## src/rtl/mux_scan_seq.sv

```systemverilog
// mux_scan_seq: steps S over channels 0..3 of a downstream mux/encoder,
// waits SETTLE extra cycles per channel, captures F into a shadow result,
// and publishes {F3,F2,F1,F0}, the largest F and its channel on completion.
// Ports: clk, rst_n (sync, active-low), start, abort, cont, F[2:0] in;
//        S[1:0], busy, done, res[11:0], max_f[2:0], max_ch[1:0] out.
module mux_scan_seq #(
  parameter int unsigned SETTLE = 1
) (
  input  logic        clk,
  input  logic        rst_n,
  input  logic        start,
  input  logic        abort,
  input  logic        cont,
  input  logic [2:0]  F,
  output logic [1:0]  S,
  output logic        busy,
  output logic        done,
  output logic [11:0] res,
  output logic [2:0]  max_f,
  output logic [1:0]  max_ch
);

  typedef enum logic [1:0] {
    IDLE,
    WAIT,
    DONE
  } state_t;

  localparam logic [3:0] SET = 4'(SETTLE);

  state_t      state, state_n;
  logic [3:0]  cnt, cnt_n;
  logic [1:0]  s_n;
  logic        busy_n, done_n;
  logic [11:0] res_n;
  logic [2:0]  max_f_n;
  logic [1:0]  max_ch_n;
  logic [11:0] sh_res, sh_res_n;
  logic [2:0]  sh_max, sh_max_n;
  logic [1:0]  sh_ch, sh_ch_n;

  always_ff @(posedge clk) begin
    if (!rst_n) begin
      state  <= IDLE;
      cnt    <= '0;
      S      <= '0;
      busy   <= 1'b0;
      done   <= 1'b0;
      res    <= '0;
      max_f  <= '0;
      max_ch <= '0;
      sh_res <= '0;
      sh_max <= '0;
      sh_ch  <= '0;
    end else begin
      state  <= state_n;
      cnt    <= cnt_n;
      S      <= s_n;
      busy   <= busy_n;
      done   <= done_n;
      res    <= res_n;
      max_f  <= max_f_n;
      max_ch <= max_ch_n;
      sh_res <= sh_res_n;
      sh_max <= sh_max_n;
      sh_ch  <= sh_ch_n;
    end
  end

  always_comb begin
    state_n  = state;
    cnt_n    = cnt;
    s_n      = S;
    res_n    = res;
    max_f_n  = max_f;
    max_ch_n = max_ch;
    sh_res_n = sh_res;
    sh_max_n = sh_max;
    sh_ch_n  = sh_ch;
    unique case (state)
      IDLE: begin
        s_n   = '0;
        cnt_n = '0;
        if (start && !abort)
          state_n = WAIT;
      end
      WAIT: begin
        if (abort) begin
          state_n = IDLE;
          s_n     = '0;
          cnt_n   = '0;
        end else if (cnt == SET) begin
          cnt_n = '0;
          sh_res_n[32'(S) * 3 +: 3] = F;
          // channel 0 seeds the max; strict compare keeps
          // the lowest channel on ties
          if (S == 2'd0) begin
            sh_max_n = F;
            sh_ch_n  = 2'd0;
          end else if (F > sh_max) begin
            sh_max_n = F;
            sh_ch_n  = S;
          end
          if (S == 2'd3) begin
            state_n  = DONE;
            res_n    = sh_res_n;
            max_f_n  = sh_max_n;
            max_ch_n = sh_ch_n;
          end else begin
            s_n = S + 2'd1;
          end
        end else begin
          cnt_n = cnt + 4'd1;
        end
      end
      DONE: begin
        s_n   = '0;
        cnt_n = '0;
        if (cont && !abort)
          state_n = WAIT;
        else
          state_n = IDLE;
      end
      default: begin
        state_n = IDLE;
        s_n     = '0;
        cnt_n   = '0;
      end
    endcase
    busy_n = (state_n != IDLE);
    done_n = (state_n == DONE);
  end

endmodule

```

## config.mk

```make
export PLATFORM = asap7
export DESIGN_NAME = mux_scan_seq
export DESIGN_NICKNAME = d
export VERILOG_FILES = /design/src/rtl/mux_scan_seq.sv
export SDC_FILE = /design/constraint.sdc
export NUM_CORES = 1
export LEC_CHECK = 0
export ABC_CLOCK_PERIOD_IN_PS = 785
export BUFFER_PORTS_ARGS = -buffer_cell BUFx2_ASAP7_75t_R
export CAP_MARGIN = 20
export CORE_MARGIN = 1.5
export CORE_UTILIZATION = 61
export CORNER = TC
export CTS_CLUSTER_DIAMETER = 50
export DETAILED_ROUTE_END_ITERATION = 8
export GPL_ROUTABILITY_DRIVEN = 0
export HOLD_SLACK_MARGIN = 12.0
export PLACE_DENSITY = 0.85
export SLEW_MARGIN = 20
export SYNTH_ARGS = -nofsm -noshare
export SYNTH_HDL_FRONTEND = slang
export SYNTH_SLANG_ARGS = --single-unit
```

## constraint.sdc

```tcl
# times in ps, capacitances in fF
create_clock -name clk -period 785 [get_ports clk]
set_clock_uncertainty 20 [all_clocks]
set_input_delay 39.25 -clock clk [delete_from_list [all_inputs] [get_ports clk]]
set_output_delay 39.25 -clock clk [all_outputs]
set_load 5 [all_outputs]
```

# After elaboration in Yosys (flattened, before gate mapping)
# Index checks and enable logic that the tools add are counted.
dict set report word_totals {
  output_inout_bits 21
  in_bits 8
  regBits 44
  elab_cells 49
}
dict set report classes {
  n_reduce_logical 11
  mux 11
  magnitude_cmp 1
  eq_ne 5
  n_bitwise 4
  n_shift 2
  mul 1
  addsub 3
}
# cell n
set ops {}
lappend ops {{negator 4 -> 34 bit} 1}
lappend ops {{variable shift 3 x 34 -> 12 bit (first input constant)} 1}
lappend ops {{indexed part select 3 x 34 -> 12 bit} 1}
lappend ops {{bitwise mux 12 bit} 1}
lappend ops {{two-way mux 2 bit} 6}
lappend ops {{== test 2 bit (second input constant)} 3}
lappend ops {{two-way mux 3 bit} 2}
lappend ops {{one-hot mux 2 bit (3 select lines)} 1}
lappend ops {{adder 4 x 1 -> 4 bit (second input constant)} 1}
lappend ops {{== test 4 x 1 -> 1 bit (second input constant)} 1}
lappend ops {{zero test 2 bit} 2}
lappend ops {{multiplier 2 x 2 -> 4 bit (second input constant)} 1}
lappend ops {{inverter 1 bit} 4}
lappend ops {{AND reduction 4 bit} 1}
lappend ops {{OR reduction 4 bit} 1}
lappend ops {{greater-than comparator 3 bit} 1}
lappend ops {{AND reduction 3 bit} 1}
lappend ops {{OR reduction 3 bit} 1}
lappend ops {{adder 2 x 1 -> 2 bit (second input constant)} 1}
lappend ops {{== test 2 x 1 -> 1 bit (second input constant)} 1}
lappend ops {{logical AND 1 bit} 2}
lappend ops {{AND reduction 2 bit} 1}
lappend ops {{nonzero test 2 bit} 1}
lappend ops {{zero test 1 bit} 1}
lappend ops {{two-way mux 1 bit} 1}

# Longest topological paths before layout
# Gate-level depths: netlist of run 1.
dict set report depth {
  depth_word 6
  depth_mapped 7
  mapped_depth_nobuf 5
}

# Least setup slack after synthesis of run 1
# OpenSTA, ideal clock, no wires.
dict set report synth_path {
  kind {register -> register}
  start {register done (netlist name)}
  end {register sh_res[6]}
  path_slack_ps 518.9
  setup_ps 20.2
  stages_incl_launch_ff 6
  period_less_slack_ps 266.1
  arrival_ps 225.9
  path_buffers 0
  t_required_ps 744.8
  path_cell_list {DFFHQNx1 INVx1 OR3x1 OR4x1 NAND2x1 OA211x2}
}
# item line
set synth_rtl {}
lappend synth_rtl {{end signal, assigned} 64} ;# sh_res <= sh_res_n;
lappend synth_rtl {{end, declared} 38} ;# logic [11:0] sh_res, sh_res_n;

# Final worst setup path of run 1
dict set report layout_path {
  start {register S[1]}
  end {register max_f[0]}
}
dict set report layout_between {
  elab_chain_cells 2
  elab_cells_between_ends 4
  cone_classes {eq/ne: 1; mux: 1; reduce/logical: 2}
}
# item line
set layout_rtl {}
lappend layout_rtl {{start, declared} 15} ;# output logic [1:0] S,
lappend layout_rtl {{start signal, assigned} 58} ;# S <= s_n;
lappend layout_rtl {{== test 2 bit or zero test 2 bit (tied branches)} {104, 97}}
lappend layout_rtl {{AND reduction 4 bit (no source line) or two-way mux 3 bit (tied branches)} -}
lappend layout_rtl {{end signal, assigned} 62} ;# max_f <= max_f_n;
lappend layout_rtl {{end, declared} 19} ;# output logic [2:0] max_f,
# Parallel ways exist; a longest one is shown, timed or not.
# A chain may end at the register's enable or synchronous reset.

==> out/qor.yml, run 1 <==
status: "completed"
tritoncts: "built"
post_drt_wl_per_cell_um: 1.61
drcViolationCount: 0
drtIter0Drc: 28
port_buffers: 28
grt_max_degree: 38
die_h_um: 9.71
vias: 1855
crit_required_ps: 806
grt.overflow.total: 0
async_reset_ff_share_pct: 0
clk_latency_ps: 52
viasPerCell: 6.44
cts-root-buf: "BUFx2"
setup-violations-final: 0
cts_setup_buffers: 0
multi_input_area_um2: 12.7
syn_inst: 214
syn_area_per_cell_um2: 0.128
fmax_ghz: 3.16
grt_pass1_wl_um: 784
critPathMaxFanout: 20
die_x_um: 9.71
drive_gt1_share_pct: 41.3
post_cts_resized: 0
hpwl_um: 343
synthesis.nets: 222
rows: 24
hold-worst-slack_ps: 20.8
cts_max_level: 2
cellLeakagePower_nw: 29.8
firstDrtPassIters: 3
num_antenna_cells: 0
area_growth_pct: 11.6
fin_crit_ps: 316
die_area_um2: 94.2
synth_cell_types: 33
synth_warnings: 1
crit_path_start_kind: "register"
cp.arrival_ps: 338
setup_ws_ps: 469
cts_buffers: 5
p_per_area_mw_per_mm2: 3130
slew_viol_final: 0
pre_cts_slack_ps: 471
register_area_um2: 11.7
ys_ff_latch: 40
grt_pass1_vias: 1775
start_util_pct: 63.3
yosysTopAreaCellShare_pct: 42.5
grt.total_usage_pct: 6.26
final_antenna_net_count: 0
syn-cell-area_um2: 27.5
fin_crit_sh_pct: 40.3
ios: 29
synth_top_flop_cell: "DFFHQNx1"
setup_tns_ps: 0
yosys.area.top_type: "DFFHQNx1"
drt_wl_total_um: 463
rsz0062_at_grt: "false"
max-vdd-ir-drop_uv: 771
finalNetCount: 248
slew_headroom_pct: 57.9
cts.clk_slew.worst_paths_ps: 32
cts_max_path_buffers: 2
worst_pin_slew_ps: 135
fillers: 253
dpl-instance-area_um2: 29.7
hold_viol: 0
hold_path.class: "in -> reg"
maxCapViolations: 0
clock_sinks: 40
postLayoutCellArea_um2: 30.6
synth_area_leaders: "DFFHQNx1 (42%), OA211x2 (9.8%), INVx1 (6.7%)"
core-area_um2: 43.4
fin_cells: 288
critical_path_class: "reg -> reg"
yosysSeqAreaShare_pct: 42.5
dp.cells: 277
worst_setup_path_end_kind: "register"
-- kinds of logic after synthesis --
kind of cell / count (synthesis) / synth area share, %
xor+xnor: 2 / 1.17
flops: 40 / 42.5
compound gates: 50 / 21.2
buf+inv: 56 / 11.3
simple gates: 66 / 23.9
-- cell type report --
| cell class | instances | area share [%] |
|---|---|---|
| Inverter | 43 | 6.23 |
| Tap cell | 48 | 4.57 |
| Multi-Input combinational cell | 118 | 41.4 |
| Sequential cell | 40 | 38.1 |
| Timing Repair Buffer | 32 | 7.61 |
| Clock buffer | 7 | 2.09 |
-- placed cells by master, fill, tap and decap left out, types with 2 or more instances in the layout --
cell       n
AND2x2     5
AND3x1    13
AND4x1     2
AND4x2     2
AO21x1     7
AO31x2     3
AOI21x1    2
BUFx2     38
DFFHQNx1  40
INVx1     42
NAND2x1   13
NOR2x1     7
OA211x2   23
OA21x2    12
OR2x2      3
OR3x1      4
OR4x1      7
OR4x2      4
-- per-stage QoR --
step	util, %	power (W)
4_1_cts	70.6	0.0000963
3_5_place_dp	68.5	0.0000672
2_1_floorplan	-	0.0000662
3_3_place_gp	68.5	0.0000672
6_report	70.6	0.0000960
5_1_grt	70.6	0.0000984
-- metal layers --
metal  vias up  wire length (um)  track usage, %
M1         770                 -               -
M2         981               183            13.7
M3          79               220            12.0
M4          25                39            2.60
M5           0                19            2.21
M6           0                 0               0
M7           -                 0               0
-- timing repair --
action                                  in CTS  in global routing
hold endpoints to repair                    11                  0
endpoints found under the setup margin       0                  0
hold buffers                                 4                  0
-- where the power goes --
| part | switching [W] | internal (W) |
|---|---|---|
| registers | 0.000000197 | 0.0000601 |
| logic | 0.00000281 | 0.00000172 |
| clock network | 0.0000181 | 0.0000131 |
-- final timing paths --
kind / from / endpoint / slack [ps] / depth (start not counted)
worst max-delay path: S[1] / max_f[0] / 469 / 5
worst min-delay path: cont / state[0] / 21 / 4
worst max register to register: S[1] / max_f[0] / 469 / 5
worst min register to register: cnt[0] / cnt[0] / 53 / 1
-- synth_stat cells, types with 2 or more instances --
cell type and n:
DFFHQNx1 40, AO31x2 3, OR4x1 7, BUFx3 3
OR4x2 4, BUFx2 7, OR2x2 3, OR3x1 4
AND4x2 2, NAND2x1 13, AO21x1 7, INVx1 42
AOI21x1 2, AND3x1 13, AND2x2 5, OA21x2 12
NOR2x1 7, AND4x1 2, BUFx6f 2, OA211x2 23
-- sequential cells by signal, summed over array words and instances (netlist names) --
name and flops:
state 1, busy 1, sh_res 9, cnt 4, max_f 3, sh_ch 2
res 12, sh_max 3, done 1, S 2, max_ch 2
-- critical path, cell delays in order (launching register included) --
cell and delay [ps]:
DFFHQNx1 106, NOR2x1 25, AND5x2 54, AND2x4 40
OA211x2 34, OA21x2 21
Power figures use the tool's default switching activity.
==> inputs of run 2 (changes only) <==
--- a/config.mk
+++ b/config.mk
@@ -5,17 +5,17 @@
 export SDC_FILE = /design/constraint.sdc
 export NUM_CORES = 1
 export LEC_CHECK = 0
-export ABC_CLOCK_PERIOD_IN_PS = 785
+export ABC_CLOCK_PERIOD_IN_PS = 300
 export BUFFER_PORTS_ARGS = -buffer_cell BUFx2_ASAP7_75t_R
 export CAP_MARGIN = 20
 export CORE_MARGIN = 1.5
-export CORE_UTILIZATION = 61
+export CORE_UTILIZATION = 57
 export CORNER = TC
 export CTS_CLUSTER_DIAMETER = 50
 export DETAILED_ROUTE_END_ITERATION = 8
 export GPL_ROUTABILITY_DRIVEN = 0
 export HOLD_SLACK_MARGIN = 12.0
-export PLACE_DENSITY = 0.85
+export PLACE_DENSITY = 0.8
 export SLEW_MARGIN = 20
 export SYNTH_ARGS = -nofsm -noshare
 export SYNTH_HDL_FRONTEND = slang
==> constraint.sdc (replaced) <==
# times in ps, capacitances in fF
create_clock -name clk -period 300 [get_ports clk]
set_clock_uncertainty 20 [all_clocks]
set_input_delay 15 -clock clk [delete_from_list [all_inputs] [get_ports clk]]
set_output_delay 15 -clock clk [all_outputs]
set_load 5 [all_outputs]
==> run 2 against run 1 <==
  * Highest routed layer unchanged
  * Critical path depth rose by 1
  * Non-clock buffer count rose by 13
  * Die area rose by 4.8%
  * Combinational power rose to 3.1 times the previous value
  * Register-to-register slack got worse by 460 ps
  * Sequential share of layout area fell by 1.5 points
  * Worst setup slack got worse by 460 ps
==> out/qor.yml, run 2 (synthesis results as in run 1) <==
firstDrtPassIters: 2  # -1
drtIter0Drc: 36  # +29%
port_buffers: 28  # unchanged
p_per_area_mw_per_mm2: 8570  # +170%
slew_viol_final: 0  # unchanged
clock_sinks: 40  # unchanged
ios: 29  # unchanged
slew_headroom_pct: 77.9  # +20 points
fin_crit_ps: 287  # -29.3 ps
status: "completed"
cpMaxStageDelayCell: "DFFHQNx1"
setup-violations-final: 0  # unchanged
rows: 25  # +4.2%
drcViolationCount: 0  # unchanged
core-area_um2: 46.7  # +7.5%
tritoncts: "built"
cts.clk_slew.worst_paths_ps: 38  # +6 ps
grt.total_usage_pct: 6.35  # +0.093 points
path_delay_family: "simple AND/OR/NAND/NOR gates"
rsz0062_at_grt: "false"
drive_gt1_share_pct: 44.5  # +3.2 points
grt_max_degree: 25  # -34%
clk_latency_ps: 54  # +2 ps
vias: 1934  # +4.3%
hold-worst-slack_ps: 13.8  # -7.00 ps
cp_cell_sequence: "INVx1 > OR4x1 > OR3x1 > NAND2x1 > OA211x2 > BUFx2"
reg_top3: "res (12), sh_res (9), cnt (4)"
hold_path.class: "in -> reg"
route.m3.wl_um: 237  # +7.7%
hpwl_um: 332  # -3.3%
hold_viol: 0  # unchanged
final_antenna_net_count: 0  # unchanged
cellLeakagePower_nw: 31.5  # +5.8%
cts_buffers: 5  # unchanged
fin_crit_sh_pct: 95.7  # +55 points
critical_path_class: "reg -> reg"
setup_tns_ps: 0  # unchanged
grt_pass1_vias: 1841  # +3.7%
cts-root-buf: "BUFx2"
crit_required_ps: 324  # -482 ps
m4_length_um: 43  # +10%
worst_setup_path_end_kind: "register"
layout_commonest_cell: "BUFx2"
grt.overflow.total: 0  # unchanged
area_growth_pct: 16.4
post_cts_resized: 0  # unchanged
cts_setup_buffers: 0  # unchanged
cp.arrival_ps: 311  # -27 ps
layout_common_cells: "BUFx2 (47), INVx1 (42), DFFHQNx1 (40)"
start_util_pct: 58.8  # -4.4 points
num_antenna_cells: 0  # unchanged
cp_slowest_stage_delay_ps: 74  # -32 ps
finalNetCount: 261  # +5.2%
post-route-util_pct: 68.5  # -2.2 points
worst-path-buf-inv: 2  # +2
cts_max_level: 2  # unchanged
viasPerCell: 6.36  # -1.2%
die_area_um2: 98.8  # +4.8%
die_h_um: 9.94  # +2.4%
cts_hold_buf: 14  # +10
fillers: 243  # -4.0%
drt_wl_total_um: 490  # +5.8%
maxCapViolations: 0  # unchanged
max-vdd-ir-drop_uv: 2550  # +230%
post_drt_wl_per_cell_um: 1.61  # +0.26%
die_x_um: 9.94  # +2.4%
critPathMaxFanout: 6  # -70%
largest_register: "res"
crit_path_start_kind: "register"
worst_pin_slew_ps: 70.8  # -63.8 ps
grt_pass1_wl_um: 820  # +4.6%
fmax_ghz: 3.48  # +10%
largest_register_ffs: 12  # unchanged
wl_m2_um: 188  # +2.7%
cts_max_path_buffers: 2  # unchanged
[run 2: cell types whose count changed in the layout (fill, tap and decap cells not counted)]
| cell | before | now |
|---|---|---|
| BUFx10 | 1 | 2 |
| BUFx2 | 38 | 47 |
| BUFx4f | 0 | 1 |
| BUFx3 | 0 | 3 |
[run 2: per-layer routing]
layer	global-route usage (%)	vias up	part of all wire [%]
M1	-	797	-
M2	13.4	1017	38
M3	12.5	98	48
M4	2.51	22	8.8
M5	2.51	0	4.3
M6	0	0	0
M7	0	-	0
[run 2: worst register-to-register path, stage delays in order, from the launching register on]
cell,delay (ps)
DFFHQNx1,74
INVx1,19
OR4x1,51
OR3x1,51
NAND2x1,17
OA211x2,28
BUFx2,18
[run 2: layout make-up]
| cell class | count | area (um2) | area share (%) |
|---|---|---|---|
| timing repair buffer | 45 | 3.32 | 10.4 |
| inverter | 43 | 1.91 | 5.98 |
| multi-input combinational | 118 | 12.7 | 39.8 |
| clock buffer | 8 | 0.889 | 2.78 |
| tap | 50 | 1.46 | 4.56 |
| sequential | 40 | 11.7 | 36.5 |
[run 2: worst paths after layout]
check | to | start | slack (ps) | cells after the start
hold reg to reg | res[7] | res[7] | 55 | 2
setup / recovery | sh_res[5] | cnt[1] | 13 | 6
setup reg to reg | sh_res[5] | cnt[1] | 13 | 6
hold / removal | sh_res[8] | F[2] | 14 | 4
[run 2: power breakdown]
group          leakage (nW)  internal (W)  switching (W)
combinational          21.6    0.00000622     0.00000810
sequential             8.75      0.000157    0.000000518
clock                  1.09     0.0000508      0.0000510
total                  31.5      0.000214      0.0000596
[run 2: through the flow]
stage / area (um2) / power [W] / setup slack, ps / cells
floorplan: 27.5 / 0.000173 / 33.9 / 214
global placement: 30.0 / 0.000176 / 27.7 / 282
detailed placement: 30.0 / 0.000176 / 23.3 / 282
CTS: 31.9 / 0.000274 / 15.8 / 304
global route: 31.9 / 0.000279 / 6.59 / 304
finish: 31.9 / 0.000274 / 12.9 / 304
